===== src/rtl/reorder_buffer_pkg.sv =====
// Shared types, sizes and pointer/tag helpers for the reorder buffer.
// Tag 0 is reserved for "no producer"; entry i is addressed by tag i+1.
`ifndef ROB_TAG_LEN
`define ROB_TAG_LEN 4
`endif
`ifndef ZERO_REG
`define ZERO_REG 5'd0
`endif

package reorder_buffer_pkg;

  localparam int ROB_SIZE    = 8;
  localparam int ROB_TAG_LEN = `ROB_TAG_LEN;
  localparam int PTR_W       = $clog2(ROB_SIZE);
  localparam int CNT_W       = $clog2(ROB_SIZE + 1);

  typedef logic [ROB_TAG_LEN-1:0] rob_tag_t;
  typedef logic [PTR_W-1:0]       rob_ptr_t;
  typedef logic [CNT_W-1:0]       rob_cnt_t;
  typedef logic [4:0]             reg_idx_t;

  typedef struct packed {
    logic        valid;
    logic        done;
    reg_idx_t    rd;
    logic [31:0] value;
  } ROB_ENTRY;

  typedef struct packed {
    logic        ready;
    logic [31:0] value;
  } operand_t;

  function automatic rob_ptr_t ptr_inc(input rob_ptr_t p);
    return (p == rob_ptr_t'(ROB_SIZE - 1)) ? '0 : p + rob_ptr_t'(1);
  endfunction

  function automatic rob_tag_t ptr_to_tag(input rob_ptr_t p);
    return rob_tag_t'(p) + rob_tag_t'(1);
  endfunction

  function automatic rob_ptr_t tag_to_ptr(input rob_tag_t t);
    return rob_ptr_t'(t - rob_tag_t'(1));
  endfunction

  function automatic logic tag_in_range(input rob_tag_t t);
    return (t != '0) && (t <= rob_tag_t'(ROB_SIZE));
  endfunction

  // A completed entry wins over the CDB; the CDB only bypasses a result still in flight.
  function automatic operand_t operand_lookup(input rob_tag_t    tag,
                                              input ROB_ENTRY    entry,
                                              input logic        cdb_valid,
                                              input rob_tag_t    cdb_tag,
                                              input logic [31:0] cdb_value);
    operand_t op;
    op = '0;
    if (tag_in_range(tag)) begin
      if (entry.done) begin
        op.ready = 1'b1;
        op.value = entry.value;
      end else if (cdb_valid && (cdb_tag == tag)) begin
        op.ready = 1'b1;
        op.value = cdb_value;
      end
    end
    return op;
  endfunction

endpackage


===== src/rtl/reorder_buffer_if.sv =====
// Dispatch, CDB, operand-read and commit signals of the reorder buffer.
// With `define ROB_FLUSH_EN the bundle also carries a flush request.
interface reorder_buffer_if;
  import reorder_buffer_pkg::*;

`ifdef ROB_FLUSH_EN
  logic        flush;
`endif
  logic        dispatch_valid;
  reg_idx_t    dispatch_rd;
  logic        dispatch_ready;
  rob_tag_t    dispatch_tag;
  logic        cdb_valid;
  rob_tag_t    cdb_tag;
  logic [31:0] cdb_value;
  rob_tag_t    rs1_tag;
  rob_tag_t    rs2_tag;
  logic [31:0] rs1_value;
  logic [31:0] rs2_value;
  logic        rs1_value_ready;
  logic        rs2_value_ready;
  logic        commit_valid;
  reg_idx_t    commit_rd;
  rob_tag_t    commit_tag;
  logic [31:0] commit_value;

  modport master (
`ifdef ROB_FLUSH_EN
    output flush,
`endif
    output dispatch_valid, dispatch_rd, cdb_valid, cdb_tag, cdb_value, rs1_tag, rs2_tag,
    input  dispatch_ready, dispatch_tag, rs1_value, rs2_value, rs1_value_ready,
           rs2_value_ready, commit_valid, commit_rd, commit_tag, commit_value
  );

  modport slave (
`ifdef ROB_FLUSH_EN
    input  flush,
`endif
    input  dispatch_valid, dispatch_rd, cdb_valid, cdb_tag, cdb_value, rs1_tag, rs2_tag,
    output dispatch_ready, dispatch_tag, rs1_value, rs2_value, rs1_value_ready,
           rs2_value_ready, commit_valid, commit_rd, commit_tag, commit_value
  );

endinterface


===== src/rtl/reorder_buffer.sv =====
// Circular in-order reorder buffer: allocates tags at dispatch, captures CDB results,
// serves operands by tag and retires in program order. `define ROB_FLUSH_EN adds flush.
module reorder_buffer
  import reorder_buffer_pkg::*;
(
  input logic             clock,
  input logic             reset,
  reorder_buffer_if.slave rob
);

  ROB_ENTRY entries [ROB_SIZE];
  ROB_ENTRY head_entry;
  rob_ptr_t head;
  rob_ptr_t tail;
  rob_cnt_t count;
  rob_ptr_t cdb_idx;
  logic     alloc_fire;
  logic     commit_fire;
  logic     cdb_hit;
  logic     flush_now;
  operand_t rs1_op;
  operand_t rs2_op;

`ifdef ROB_FLUSH_EN
  assign flush_now = rob.flush;
`else
  assign flush_now = 1'b0;
`endif

  assign head_entry         = entries[head];
  assign rob.dispatch_ready = (count != rob_cnt_t'(ROB_SIZE));
  assign rob.dispatch_tag   = ptr_to_tag(tail);
  assign alloc_fire         = rob.dispatch_valid && rob.dispatch_ready;

  // The head only retires once its done flag is registered, so a CDB result lands a cycle first.
  assign commit_fire      = head_entry.valid && head_entry.done && !flush_now;
  assign rob.commit_valid = commit_fire;
  assign rob.commit_rd    = commit_fire ? head_entry.rd : `ZERO_REG;
  assign rob.commit_tag   = commit_fire ? ptr_to_tag(head) : '0;
  assign rob.commit_value = commit_fire ? head_entry.value : '0;

  assign cdb_idx = tag_to_ptr(rob.cdb_tag);
  assign cdb_hit = rob.cdb_valid && tag_in_range(rob.cdb_tag) && entries[cdb_idx].valid;

  assign rs1_op = operand_lookup(rob.rs1_tag, entries[tag_to_ptr(rob.rs1_tag)],
                                 rob.cdb_valid, rob.cdb_tag, rob.cdb_value);
  assign rs2_op = operand_lookup(rob.rs2_tag, entries[tag_to_ptr(rob.rs2_tag)],
                                 rob.cdb_valid, rob.cdb_tag, rob.cdb_value);

  assign rob.rs1_value_ready = rs1_op.ready;
  assign rob.rs1_value       = rs1_op.value;
  assign rob.rs2_value_ready = rs2_op.ready;
  assign rob.rs2_value       = rs2_op.value;

  // Allocation, capture and retirement never touch the same field of one entry:
  // the tail slot is free whenever allocation is allowed, and capture needs a valid entry.
  always_ff @(posedge clock or negedge reset) begin
    if (!reset) begin
      for (int i = 0; i < ROB_SIZE; i++) begin
        entries[i] <= '0;
      end
      head  <= '0;
      tail  <= '0;
      count <= '0;
    end else if (flush_now) begin
      for (int i = 0; i < ROB_SIZE; i++) begin
        entries[i] <= '0;
      end
      head  <= '0;
      tail  <= '0;
      count <= '0;
    end else begin
      if (alloc_fire) begin
        entries[tail].valid <= 1'b1;
        entries[tail].done  <= 1'b0;
        entries[tail].rd    <= rob.dispatch_rd;
        tail                <= ptr_inc(tail);
      end
      if (cdb_hit) begin
        entries[cdb_idx].done  <= 1'b1;
        entries[cdb_idx].value <= rob.cdb_value;
      end
      if (commit_fire) begin
        entries[head].valid <= 1'b0;
        head                <= ptr_inc(head);
      end
      case ({alloc_fire, commit_fire})
        2'b10:   count <= count + rob_cnt_t'(1);
        2'b01:   count <= count - rob_cnt_t'(1);
        default: count <= count;
      endcase
    end
  end

endmodule

===== src/flat_wrapper.sv =====
// flat-port wrapper written by rule: the top's interface ports become plain ports
module reorder_buffer_flat import reorder_buffer_pkg::*;
  (clock, reset, rob_dispatch_valid, rob_dispatch_rd, rob_cdb_valid, rob_cdb_tag, rob_cdb_value, rob_rs1_tag, rob_rs2_tag, rob_dispatch_ready, rob_dispatch_tag, rob_rs1_value, rob_rs2_value, rob_rs1_value_ready, rob_rs2_value_ready, rob_commit_valid, rob_commit_rd, rob_commit_tag, rob_commit_value);
  reorder_buffer_if rob_i ();
  input logic clock;
  input logic reset;
  input wire logic [$bits(rob_i.dispatch_valid)-1:0] rob_dispatch_valid;
  input wire logic [$bits(rob_i.dispatch_rd)-1:0] rob_dispatch_rd;
  input wire logic [$bits(rob_i.cdb_valid)-1:0] rob_cdb_valid;
  input wire logic [$bits(rob_i.cdb_tag)-1:0] rob_cdb_tag;
  input wire logic [$bits(rob_i.cdb_value)-1:0] rob_cdb_value;
  input wire logic [$bits(rob_i.rs1_tag)-1:0] rob_rs1_tag;
  input wire logic [$bits(rob_i.rs2_tag)-1:0] rob_rs2_tag;
  output wire logic [$bits(rob_i.dispatch_ready)-1:0] rob_dispatch_ready;
  output wire logic [$bits(rob_i.dispatch_tag)-1:0] rob_dispatch_tag;
  output wire logic [$bits(rob_i.rs1_value)-1:0] rob_rs1_value;
  output wire logic [$bits(rob_i.rs2_value)-1:0] rob_rs2_value;
  output wire logic [$bits(rob_i.rs1_value_ready)-1:0] rob_rs1_value_ready;
  output wire logic [$bits(rob_i.rs2_value_ready)-1:0] rob_rs2_value_ready;
  output wire logic [$bits(rob_i.commit_valid)-1:0] rob_commit_valid;
  output wire logic [$bits(rob_i.commit_rd)-1:0] rob_commit_rd;
  output wire logic [$bits(rob_i.commit_tag)-1:0] rob_commit_tag;
  output wire logic [$bits(rob_i.commit_value)-1:0] rob_commit_value;
  assign rob_i.dispatch_valid = rob_dispatch_valid;
  assign rob_i.dispatch_rd = rob_dispatch_rd;
  assign rob_i.cdb_valid = rob_cdb_valid;
  assign rob_i.cdb_tag = rob_cdb_tag;
  assign rob_i.cdb_value = rob_cdb_value;
  assign rob_i.rs1_tag = rob_rs1_tag;
  assign rob_i.rs2_tag = rob_rs2_tag;
  assign rob_dispatch_ready = rob_i.dispatch_ready;
  assign rob_dispatch_tag = rob_i.dispatch_tag;
  assign rob_rs1_value = rob_i.rs1_value;
  assign rob_rs2_value = rob_i.rs2_value;
  assign rob_rs1_value_ready = rob_i.rs1_value_ready;
  assign rob_rs2_value_ready = rob_i.rs2_value_ready;
  assign rob_commit_valid = rob_i.commit_valid;
  assign rob_commit_rd = rob_i.commit_rd;
  assign rob_commit_tag = rob_i.commit_tag;
  assign rob_commit_value = rob_i.commit_value;
  reorder_buffer u_core (.clock(clock), .reset(reset), .rob(rob_i));
endmodule

===== config.mk =====
export PLATFORM = ihp-sg13g2
export DESIGN_NAME = reorder_buffer_flat
export DESIGN_NICKNAME = d
export VERILOG_FILES = /design/src/rtl/reorder_buffer_pkg.sv /design/src/rtl/reorder_buffer_if.sv /design/src/rtl/reorder_buffer.sv /design/src/flat_wrapper.sv
export SDC_FILE = /design/constraint.sdc
export NUM_CORES = 1
export LEC_CHECK = 0
export ABC_AREA = 0
export BUFFER_PORTS_ARGS = -buffer_cell sg13g2_buf_2
export CAP_MARGIN = 25
export CORE_ASPECT_RATIO = 0.5
export CORE_MARGIN = 30
export CORE_UTILIZATION = 61
export CTS_CLUSTER_DIAMETER = 80
export DETAILED_ROUTE_END_ITERATION = 12
export HOLD_SLACK_MARGIN = 0.03
export PLACE_DENSITY = 0.8
export SLEW_MARGIN = 20
export SYNTH_ARGS = -nofsm -noshare
export SYNTH_HDL_FRONTEND = slang
export SYNTH_SLANG_ARGS = --single-unit

===== constraint.sdc =====
create_clock -name clock -period 1.9 [get_ports clock]
set_clock_uncertainty 0.05 [all_clocks]
set_input_delay 0.38 -clock clock [delete_from_list [all_inputs] [get_ports clock]]
set_output_delay 0.38 -clock clock [all_outputs]
set_load 0.02 [all_outputs]

==> qor.txt, run 1 <==
Hold WC Path Type - input port to register
Max-slew violations - 0
Hold Fails Final Rpt - 0
Worst skew pair latency - 0.28 ns
CTS Buffer Depth - 3
Sink Count - 322
Critical path required time - 1.47 ns
Violated checks - negative setup slack
Top delay family on crit path - buffers and inverters
Detailed Routing Iterations Pass 1 - 5
Post-Syn Area - 0.03842 mm²
CP endpoint kind - output pin
Wire length of the first global-routing pass - 146.0 mm
Fmax - 0.4621 GHz
Crit path DAT - 1.73 ns
Share of layout cells above drive strength 1 - 22.67%
CP Class - input port to output pin
Logic gate share of total power - 36.6%
Drt first-iter violations - 1609
Unrepaired setup endpoints after global routing - true
Placeable Area - 0.06160 mm²
Syn_nets - 2027
CP startpoint kind - input port
Clk pwr share - 19.7%
Largest net degree at the start of global routing - 9
Yosys cell types - 37
Initial antenna violation count - 0
H-tree Lvls - 3
Final instance area - 0.04704 mm²
Maximum vdd drop - 35.50 mV
CP cell instances - buf_4 -> buf_2 -> buf_8 -> buf_2 -> mux2_1 -> a22oi_1 -> nand3_1 -> nand3_1 -> a21oi_2 -> buf_8
DR DRC count - 0
Worst Tran Pin Value - 0.5485 ns
Die H - 237.5 µm
FF+latch count, synth - 322
Outcome - complete, but fails checks
Most frequent cells in the layout - mux2_1, dfrbpq_1, buf_1
Die W - 414.9 µm
PwrDens - 715.2 mW/mm²
Mean Syn Cell Area - 19.46 µm²
Pins over their fanout limit - 0
Num rows - 46
HPWL after DPL - 72.59 mm
Via count - 18420
Dpl cells - 2344
Final Non-Filler Cells - 2439
Yosys warns - 1
CTS tree - done
Setup WS post-layout - -0.2639 ns
Syn Inst Count - 1974
MaxCap Viol Count - 0
Drt wl/cell - 41.47 µm
Sw Pwr - 9233 µW
Fin nets - 2486
Die area - 0.09853 mm²
Worst Path Max Fanout - 8
Final setup fails - 88
Tap cells - 0
Sequential power share - 43.7%
Worst path buffer plus inverter count - 5
Pint - 24410 µW
Initial core utilization - 62.38%
Rel. slew slack - 78.13%
Sw Share - 27.44%
Ant. Diodes - 0
I/O Pins - 166
Port buffer count - 165
Vias in the first global route - 17800
Crit-path max cell delay - 0.19 ns
Area Growth Syn to Fin - 22.43%
Most common cell after layout, fill and taps aside - mux2_1
CTS buffer count - 50
GP Congestion - 0.5065
Vias/cell - 7.551
CTS Root Cell - buf_16
Slowest-stage cell, CP - mux2_1
Leak - 1.410 µW
Routed WL - 101.1 mm
Period minus WS final - 2.164 ns
Fin crit share - 113.9%
GRT Util Overall - 12.81%
Placed Instance Area - 0.04190 mm²
Sequential area share after synthesis - 41.05%
Total grt overflow - 0
Clk slew on worst S/H paths - 0.03 ns
Final ANT Viol Nets - 0
Yosys cell counts:
| master | count | share of area [%] |
|---|---|---|
| nor3_2 | 2 | 0.085 |
| and2_1 | 31 | 0.73 |
| buf_2 | 87 | 2.1 |
| nor2b_1 | 17 | 0.40 |
| and3_1 | 23 | 0.76 |
| and4_1 | 6 | 0.23 |
| nor2_2 | 1 | 0.028 |
| or3_1 | 3 | 0.099 |
| dfrbpq_1 | 322 | 41 |
| buf_1 | 73 | 1.4 |
| buf_16 | 1 | 0.12 |
| nor3_1 | 45 | 1.1 |
| xnor2_1 | 18 | 0.68 |
| buf_8 | 26 | 1.6 |
| nand2b_1 | 83 | 2.0 |
| nand2_2 | 9 | 0.25 |
| nand4_1 | 3 | 0.085 |
| nand2_1 | 149 | 2.8 |
| mux2_1 | 360 | 17 |
| nand3b_1 | 36 | 1.2 |
| buf_4 | 43 | 1.6 |
| nor4_1 | 6 | 0.17 |
| xor2_1 | 4 | 0.15 |
| nor2_1 | 99 | 1.9 |
| inv_2 | 4 | 0.076 |
| nor2b_2 | 1 | 0.033 |
| a221oi_1 | 2 | 0.076 |
| inv_1 | 28 | 0.40 |
| a22oi_1 | 24 | 0.68 |
| nand3_1 | 58 | 1.4 |
| o21ai_1 | 103 | 2.4 |
| a21o_1 | 13 | 0.43 |
| a21oi_1 | 120 | 2.8 |
| or4_1 | 1 | 0.038 |
| or2_1 | 38 | 0.90 |
| mux4_1 | 134 | 13 |
| nor4_2 | 1 | 0.057 |
cell families (layout without fill, tap and decap cells):
logic type             after synthesis  in the layout  synth area share, %
AO/OA/AOI/OAI                      262            262                6.448
flip-flops                         322            322                41.05
AND/OR/NAND/NOR                    612            612                14.13
XOR/XNOR                            22             22               0.8311
buffers and inverters              262            727                7.244
multiplexers                       494            494                30.29
worst register-to-register path, stage by stage (launching register included):
cell,delay (ns)
dfrbpq_2,0.20
buf_8,0.08
buf_2,0.08
nand2_1,0.05
mux4_1,0.21
mux2_2,0.19
buf_8,0.12
buf_8,0.09
buf_1,0.15
mux2_1,0.18
xnor2_1,0.09
stage by stage:
| step | TNS (ns) | utilization (%) | total power [µW] | setup slack, ns | hold slack, ns |
|---|---|---|---|---|---|
| after global routing | -22.41 | 76.37 | 34670 | -0.3456 | 0.2226 |
| after detailed placement | -12.75 | 68.03 | 24660 | -0.3351 | 0.2573 |
| after floorplan | 0 | - | 21440 | 0.08280 | 0.2220 |
| after global placement | -11.16 | 68.03 | 24370 | -0.3085 | 0.2483 |
| final | -9.607 | 76.37 | 33650 | -0.2639 | 0.2440 |
| after CTS | -8.546 | 75.27 | 32880 | -0.1662 | 0.2097 |
worst paths after layout:
path | startpoint | to | slack [ns] | cells past startpoint
worst max-delay path | rob_rs2_tag[1] | rob_rs2_value[7] | -0.26 | 10
worst min-delay path | rob_cdb_value[10] | u_core.entries[10] | 0.24 | 3
worst max register to register | u_core.entries[154] | u_core.count[1] | 0.30 | 10
worst min register to register | u_core.entries[149] | u_core.entries[149] | 0.27 | 1
max in group asynchronous | reset | u_core.entries[169] | 0.82 | 4
min in group asynchronous | reset | u_core.entries[81] | 0.43 | 2
registers in the layout, summed over array words and instances, names as in the netlist:
signal	cells
u_core.tail	3
u_core.head	3
u_core.count	4
u_core.entries	312
timing repair:
item                                    in CTS  in global routing
endpoints found under the setup margin     106                108
hold buffers                                 0                  0
resized for setup                          196                 67
pin swaps                                   48                 29
setup buffers                               24                 15
power by group through the flow:
stage	Sequential [µW]	Combinational, µW	Clock [µW]
after floorplan	13800	7600	0
after global placement	14500	9840	0
after detailed placement	14600	10100	0
after CTS	14600	11700	6580
after global routing	14900	12900	6840
final	14700	12300	6640
metal layers:
| layer | up-vias | wire length, µm | GRT usage [%] |
|---|---|---|---|
| Metal4 | 36 | 8070 | 0.8092 |
| Metal5 | - | 442 | 0.05493 |
| Metal2 | 8838 | 50200 | 32.37 |
| Metal3 | 1180 | 42440 | 19.53 |
| Metal1 | 8363 | - | - |
cell type report:
| cell class | count | area, µm² |
|---|---|---|
| Clock buffer | 58 | 2631 |
| Timing Repair Buffer | 637 | 8145 |
| Fill cell | 2130 | 14550 |
| Sequential cell | 322 | 15790 |
| Inverter | 32 | 181.4 |
| Multi-Input combinational cell | 1390 | 20300 |
No activity file was read; power rests on OpenSTA's default activity.
==> inputs of run 2 (changes only) <==
--- a/config.mk
+++ b/config.mk
@@ -8,14 +8,15 @@
 export ABC_AREA = 0
 export BUFFER_PORTS_ARGS = -buffer_cell sg13g2_buf_2
 export CAP_MARGIN = 25
+export CELL_PAD_IN_SITES_DETAIL_PLACEMENT = 1
+export CELL_PAD_IN_SITES_GLOBAL_PLACEMENT = 1
 export CORE_ASPECT_RATIO = 0.5
 export CORE_MARGIN = 30
-export CORE_UTILIZATION = 61
+export CORE_UTILIZATION = 51
 export CTS_CLUSTER_DIAMETER = 80
 export DETAILED_ROUTE_END_ITERATION = 12
 export HOLD_SLACK_MARGIN = 0.03
-export PLACE_DENSITY = 0.8
-export SLEW_MARGIN = 20
+export PLACE_DENSITY = 0.81
 export SYNTH_ARGS = -nofsm -noshare
 export SYNTH_HDL_FRONTEND = slang
 export SYNTH_SLANG_ARGS = --single-unit
==> qor.txt, run 2 (synthesized netlist as in run 1, its figures left out) <==
HPWL after DPL - 80.72 mm
DR DRC count - 0
Initial antenna violation count - 0
Initial core utilization - 51.39%
Largest net degree at the start of global routing - 9
Hold endpoint - u_core.entries[114]
Period minus WS final - 2.157 ns
WHS Path Cells - 1
Die area - 0.1139 mm²
Unrepaired setup endpoints after global routing - true
Drt first-iter violations - 1660
Drt wl/cell - 47.53 µm
Most frequent cells in the layout - mux2_1, dfrbpq_1, buf_1
Metal4 WL - 7.535 mm
Maximum vdd drop - 11.69 mV
Top delay family on crit path - buffers and inverters
Hold WC Path Type - register to register
Most common cell after layout, fill and taps aside - mux2_1
Clk pwr share - 19.5%
Crit-path max cell delay - 0.21 ns
Vias in the first global route - 18560
Crit path DAT - 1.73 ns
Setup WS post-layout - -0.2565 ns
GRT Util Overall - 12.60%
Placeable Area - 0.07477 mm²
CP cell instances - buf_4 -> buf_2 -> xnor2_1 -> nand3_1 -> buf_4 -> nor4_2 -> buf_8 -> buf_16 -> nand2_2 -> o21ai_1 -> buf_2
Worst Tran Pin Value - 0.3343 ns
Final ANT Viol Nets - 0
CTS tree - done
PwrDens - 724.7 mW/mm²
GP Congestion - 0.4971
Clk slew on worst S/H paths - 0.02 ns
Minimum hold slack - 0.2642 ns
Sequential power share - 43.2%
Final setup fails - 106
Wire length of the first global-routing pass - 164.3 mm
Final Total Pwr - 34230 µW
Die H - 254.1 µm
Fin crit share - 113.5%
Share of layout cells above drive strength 1 - 23.29%
Ant. Diodes - 0
Violated checks - negative setup slack
Critical path required time - 1.47 ns
Top reg by flops - u_core.entries
Vias/cell - 7.635
CP startpoint kind - input port
Tap cells - 0
CTS Root Cell - buf_16
Final Non-Filler Cells - 2443
Detailed Routing Iterations Pass 1 - 5
Num rows - 51
R2R Path End - u_core.count[1]
Worst skew pair latency - 0.29 ns
Final instance area - 0.04723 mm²
Via count - 18650
Total grt overflow - 0
Metal2 WL - 59.36 mm
MaxCap Viol Count - 0
Placed Instance Area - 0.04203 mm²
Largest regs - u_core.entries (312), u_core.count (4)
Area Growth Syn to Fin - 22.92%
R2r setup slk - 0.20 ns
Worst Path Max Fanout - 8
Sw Pwr - 9740 µW
H-tree Lvls - 3
CTS Buffer Depth - 3
Pint - 24490 µW
Sw Share - 28.46%
Worst path buffer plus inverter count - 6
CP endpoint kind - output pin
Slowest-stage cell, CP - nor4_2
Sink Count - 322
I/O Pins - 166
Leak - 1.897 µW
CTS buffer count - 50
Rel. slew slack - 86.67%
Port buffer count - 165
Fin nets - 2489
Die W - 448.2 µm
Pins over their fanout limit - 0
Hold Fails Final Rpt - 0
CP Class - input port to output pin
Worst path depth - 11
Crit path from - rob_rs1_tag[2]
Dpl cells - 2355
Pre-CTS WS - -0.3022 ns
Logic gate share of total power - 37.3%
Fmax - 0.4637 GHz
Metal3 routed WL - 48.87 mm
Routed WL - 116.1 mm
Max-slew violations - 0
Reg-to-Reg Start - u_core.entries[193]
Max reg flops - 312
R2r worst-path depth - 10
Outcome - complete, but fails checks
HP Start - u_core.entries[114]
run 2: worst max-delay path by stage:
stage	to	slack [ns]
final	rob_rs1_value[6]	-0.26
after detailed placement	rob_rs2_value[12]	-0.30
after CTS	rob_rs1_value[24]	-0.21
after global routing	rob_rs1_value[6]	-0.38
after global placement	rob_rs2_value[12]	-0.30
after floorplan	rob_rs1_value[10]	0.08
run 2: power groups by stage:
stage	Combinational [µW]	Clock, µW	Sequential, µW
6_report	12800	6660	14800
5_1_grt	13400	6860	15000
4_1_cts	12200	6600	14700
3_5_place_dp	10200	0	14700
3_3_place_gp	9900	0	14600
2_1_floorplan	7600	0	13800
run 2: per-layer routing:
metal / track usage (%) / vias to the layer above / share of wire (%)
Metal5: 0.09143 / - / 0.30
Metal4: 0.8738 / 17 / 6.5
Metal3: 19.12 / 981 / 42
Metal2: 31.66 / 9260 / 51
Metal1: - / 8395 / -
run 2: area by class of cell:
class                      instances  area, µm²
inverter                          32      183.3
timing repair buffer             640       8341
clock buffer                      57       2586
sequential                       322      15790
multi-input combinational       1390      20310
clock inverter                     2      18.14
fill                            4298      27540
run 2: timing repair:
item / in CTS / in global routing
setup buffers: 29 / 4
hold buffers: 0 / 0
gates resized for setup: 226 / 47
pin swaps: 39 / 35
hold endpoints to repair: 0 / 0
endpoints found under the setup margin: 107 / 108
run 2: metrics by stage:
stage	utilization, %	TNS (ns)
4_1_cts	62.51	-13.39
6_report	63.17	-14.21
3_5_place_dp	56.22	-14.41
2_1_floorplan	-	0
3_3_place_gp	56.22	-13.05
5_1_grt	63.17	-28.81
==> inputs of run 3 (changes only) <==
--- a/config.mk
+++ b/config.mk
@@ -16,6 +16,7 @@
 export CTS_CLUSTER_DIAMETER = 80
 export DETAILED_ROUTE_END_ITERATION = 12
 export HOLD_SLACK_MARGIN = 0.03
+export MAX_ROUTING_LAYER = Metal4
 export PLACE_DENSITY = 0.81
 export SYNTH_ARGS = -nofsm -noshare
 export SYNTH_HDL_FRONTEND = slang
==> qor.txt, run 3 (synthesized netlist as in run 1, its figures left out) <==
Share of layout cells above drive strength 1 - 23.25%
Largest net degree at the start of global routing - 9
Detailed Routing Iterations Pass 1 - 5
Logic gate share of total power - 37.4%
Worst Tran Pin Value - 0.3294 ns
Port buffer count - 165
DR DRC count - 0
Initial antenna violation count - 0
H-tree Lvls - 3
GP Congestion - 0.6139
Tap cells - 0
Max-slew violations - 0
Maximum vdd drop - 12.11 mV
Sw Share - 28.93%
Fin crit share - 112.2%
Max reg flops - 312
Critical path required time - 1.47 ns
CTS Buffer Depth - 3
Final setup fails - 106
Sink Count - 322
GRT Util Overall - 17.40%
I/O Pins - 166
Placeable Area - 0.07477 mm²
Clk pwr share - 19.5%
Filler cells - 4285
Ant. Diodes - 0
Vias in the first global route - 18630
Total grt overflow - 0
Initial core utilization - 51.39%
Unrepaired setup endpoints after global routing - true
Leak - 1.898 µW
Pre-CTS WS - -0.3022 ns
Vias/cell - 7.790
Top reg by flops - u_core.entries
Multi-input gate area - 0.02031 mm²
Hold Fails Final Rpt - 0
Largest regs - u_core.entries (312), u_core.count (4)
Metal2 WL - 60.53 mm
PwrDens - 729.4 mW/mm²
CP startpoint kind - input port
HPWL after DPL - 80.72 mm
Pint - 24490 µW
Drt wl/cell - 49.24 µm
Metal4 WL - 9.636 mm
Fmax - 0.4691 GHz
Die W - 448.2 µm
Wire length of the first global-routing pass - 165.0 mm
Crit path DAT - 1.70 ns
Drt first-iter violations - 1770
Die H - 254.1 µm
Die area - 0.1139 mm²
Via count - 19030
Register area - 0.01579 mm²
CTS hold repair buffers - 0
CTS tree - done
Outcome - complete, but fails checks
Setup WS post-layout - -0.2315 ns
Clk slew on worst S/H paths - 0.02 ns
Hold WC Path Type - register to register
CTS buffer count - 50
Routed WL - 120.3 mm
CP endpoint kind - output pin
Utilization after layout - 63.19%
Violated checks - negative setup slack
Pins over their fanout limit - 0
CP Class - input port to output pin
Area Growth Syn to Fin - 22.95%
Metal3 routed WL - 50.12 mm
MaxCap Viol Count - 0
Final ANT Viol Nets - 0
Most frequent cells in the layout - mux2_1, dfrbpq_1, buf_1
Sw Pwr - 9969 µW
Worst Path Max Fanout - 8
Fin nets - 2489
Worst skew pair latency - 0.29 ns
CTS Root Cell - buf_16
Max layer used - Metal4
Most common cell after layout, fill and taps aside - mux2_1
Rel. slew slack - 86.86%
Period minus WS final - 2.132 ns
Num rows - 51
Sequential power share - 43.1%
-- run 3: layout make-up --
cell class | instances | share of cell area [%]
repair buffers | 640 | 17.70
clock inverters | 2 | 0.03841
multi-input cells | 1390 | 42.99
inverters | 32 | 0.3841
clock buffers | 57 | 5.473
flip-flops and latches | 322 | 33.42
-- run 3: final timing paths --
path / startpoint / to / slack, ns / cells past startpoint
max: rob_rs2_tag[0] / rob_rs2_value[27] / -0.23 / 11
min: u_core.entries[114] / u_core.entries[114] / 0.26 / 1
max reg2reg: u_core.entries[193] / u_core.count[1] / 0.19 / 10
min reg2reg: u_core.entries[114] / u_core.entries[114] / 0.26 / 1
max in group asynchronous: reset / u_core.entries[116] / 0.75 / 4
min in group asynchronous: reset / u_core.entries[42] / 0.51 / 2
-- run 3: layer usage --
| metal | GRT usage, % | vias up |
|---|---|---|
| Metal4 | 1.089 | 0 |
| Metal3 | 19.21 | 1138 |
| Metal2 | 31.44 | 9507 |
| Metal1 | - | 8386 |
| Metal5 | - | - |
-- run 3: metrics by stage --
step | TNS (ns) | power [µW] | instance area [µm²] | hold WS, ns | std cells
6_report | -14.97 | 34460 | 47240 | 0.2648 | 2443
5_1_grt | -27.37 | 35450 | 47240 | 0.2576 | 2443
4_1_cts | -13.39 | 33490 | 46740 | 0.2394 | 2440
3_5_place_dp | -14.41 | 24870 | 42030 | 0.2590 | 2355
3_3_place_gp | -13.05 | 24480 | 42030 | 0.2512 | 2355
2_1_floorplan | 0 | 21440 | 38420 | 0.2220 | 1974
-- run 3: worst max-delay path, stage by stage --
cell	delay [ns]
buf_4	0.10
buf_2	0.12
buf_8	0.09
buf_2	0.20
buf_1	0.21
nor2b_1	0.09
a22oi_1	0.10
nand3_1	0.12
nand3_1	0.09
a21oi_1	0.08
buf_2	0.11
-- run 3: power by group through the flow --
stage,registers (µW),logic [µW],clock network (µW)
6_report,14800,12900,6730
2_1_floorplan,13800,7600,0
5_1_grt,15000,13500,6910
3_3_place_gp,14600,9900,0
4_1_cts,14700,12200,6600
3_5_place_dp,14700,10200,0
-- run 3: repair_timing --
| item | in CTS | in global routing |
|---|---|---|
| endpoints found under the setup margin | 107 | 107 |
| pin swaps | 39 | 34 |
| cloned | 0 | 0 |
| gates resized for setup | 226 | 48 |
| setup buffers | 29 | 4 |
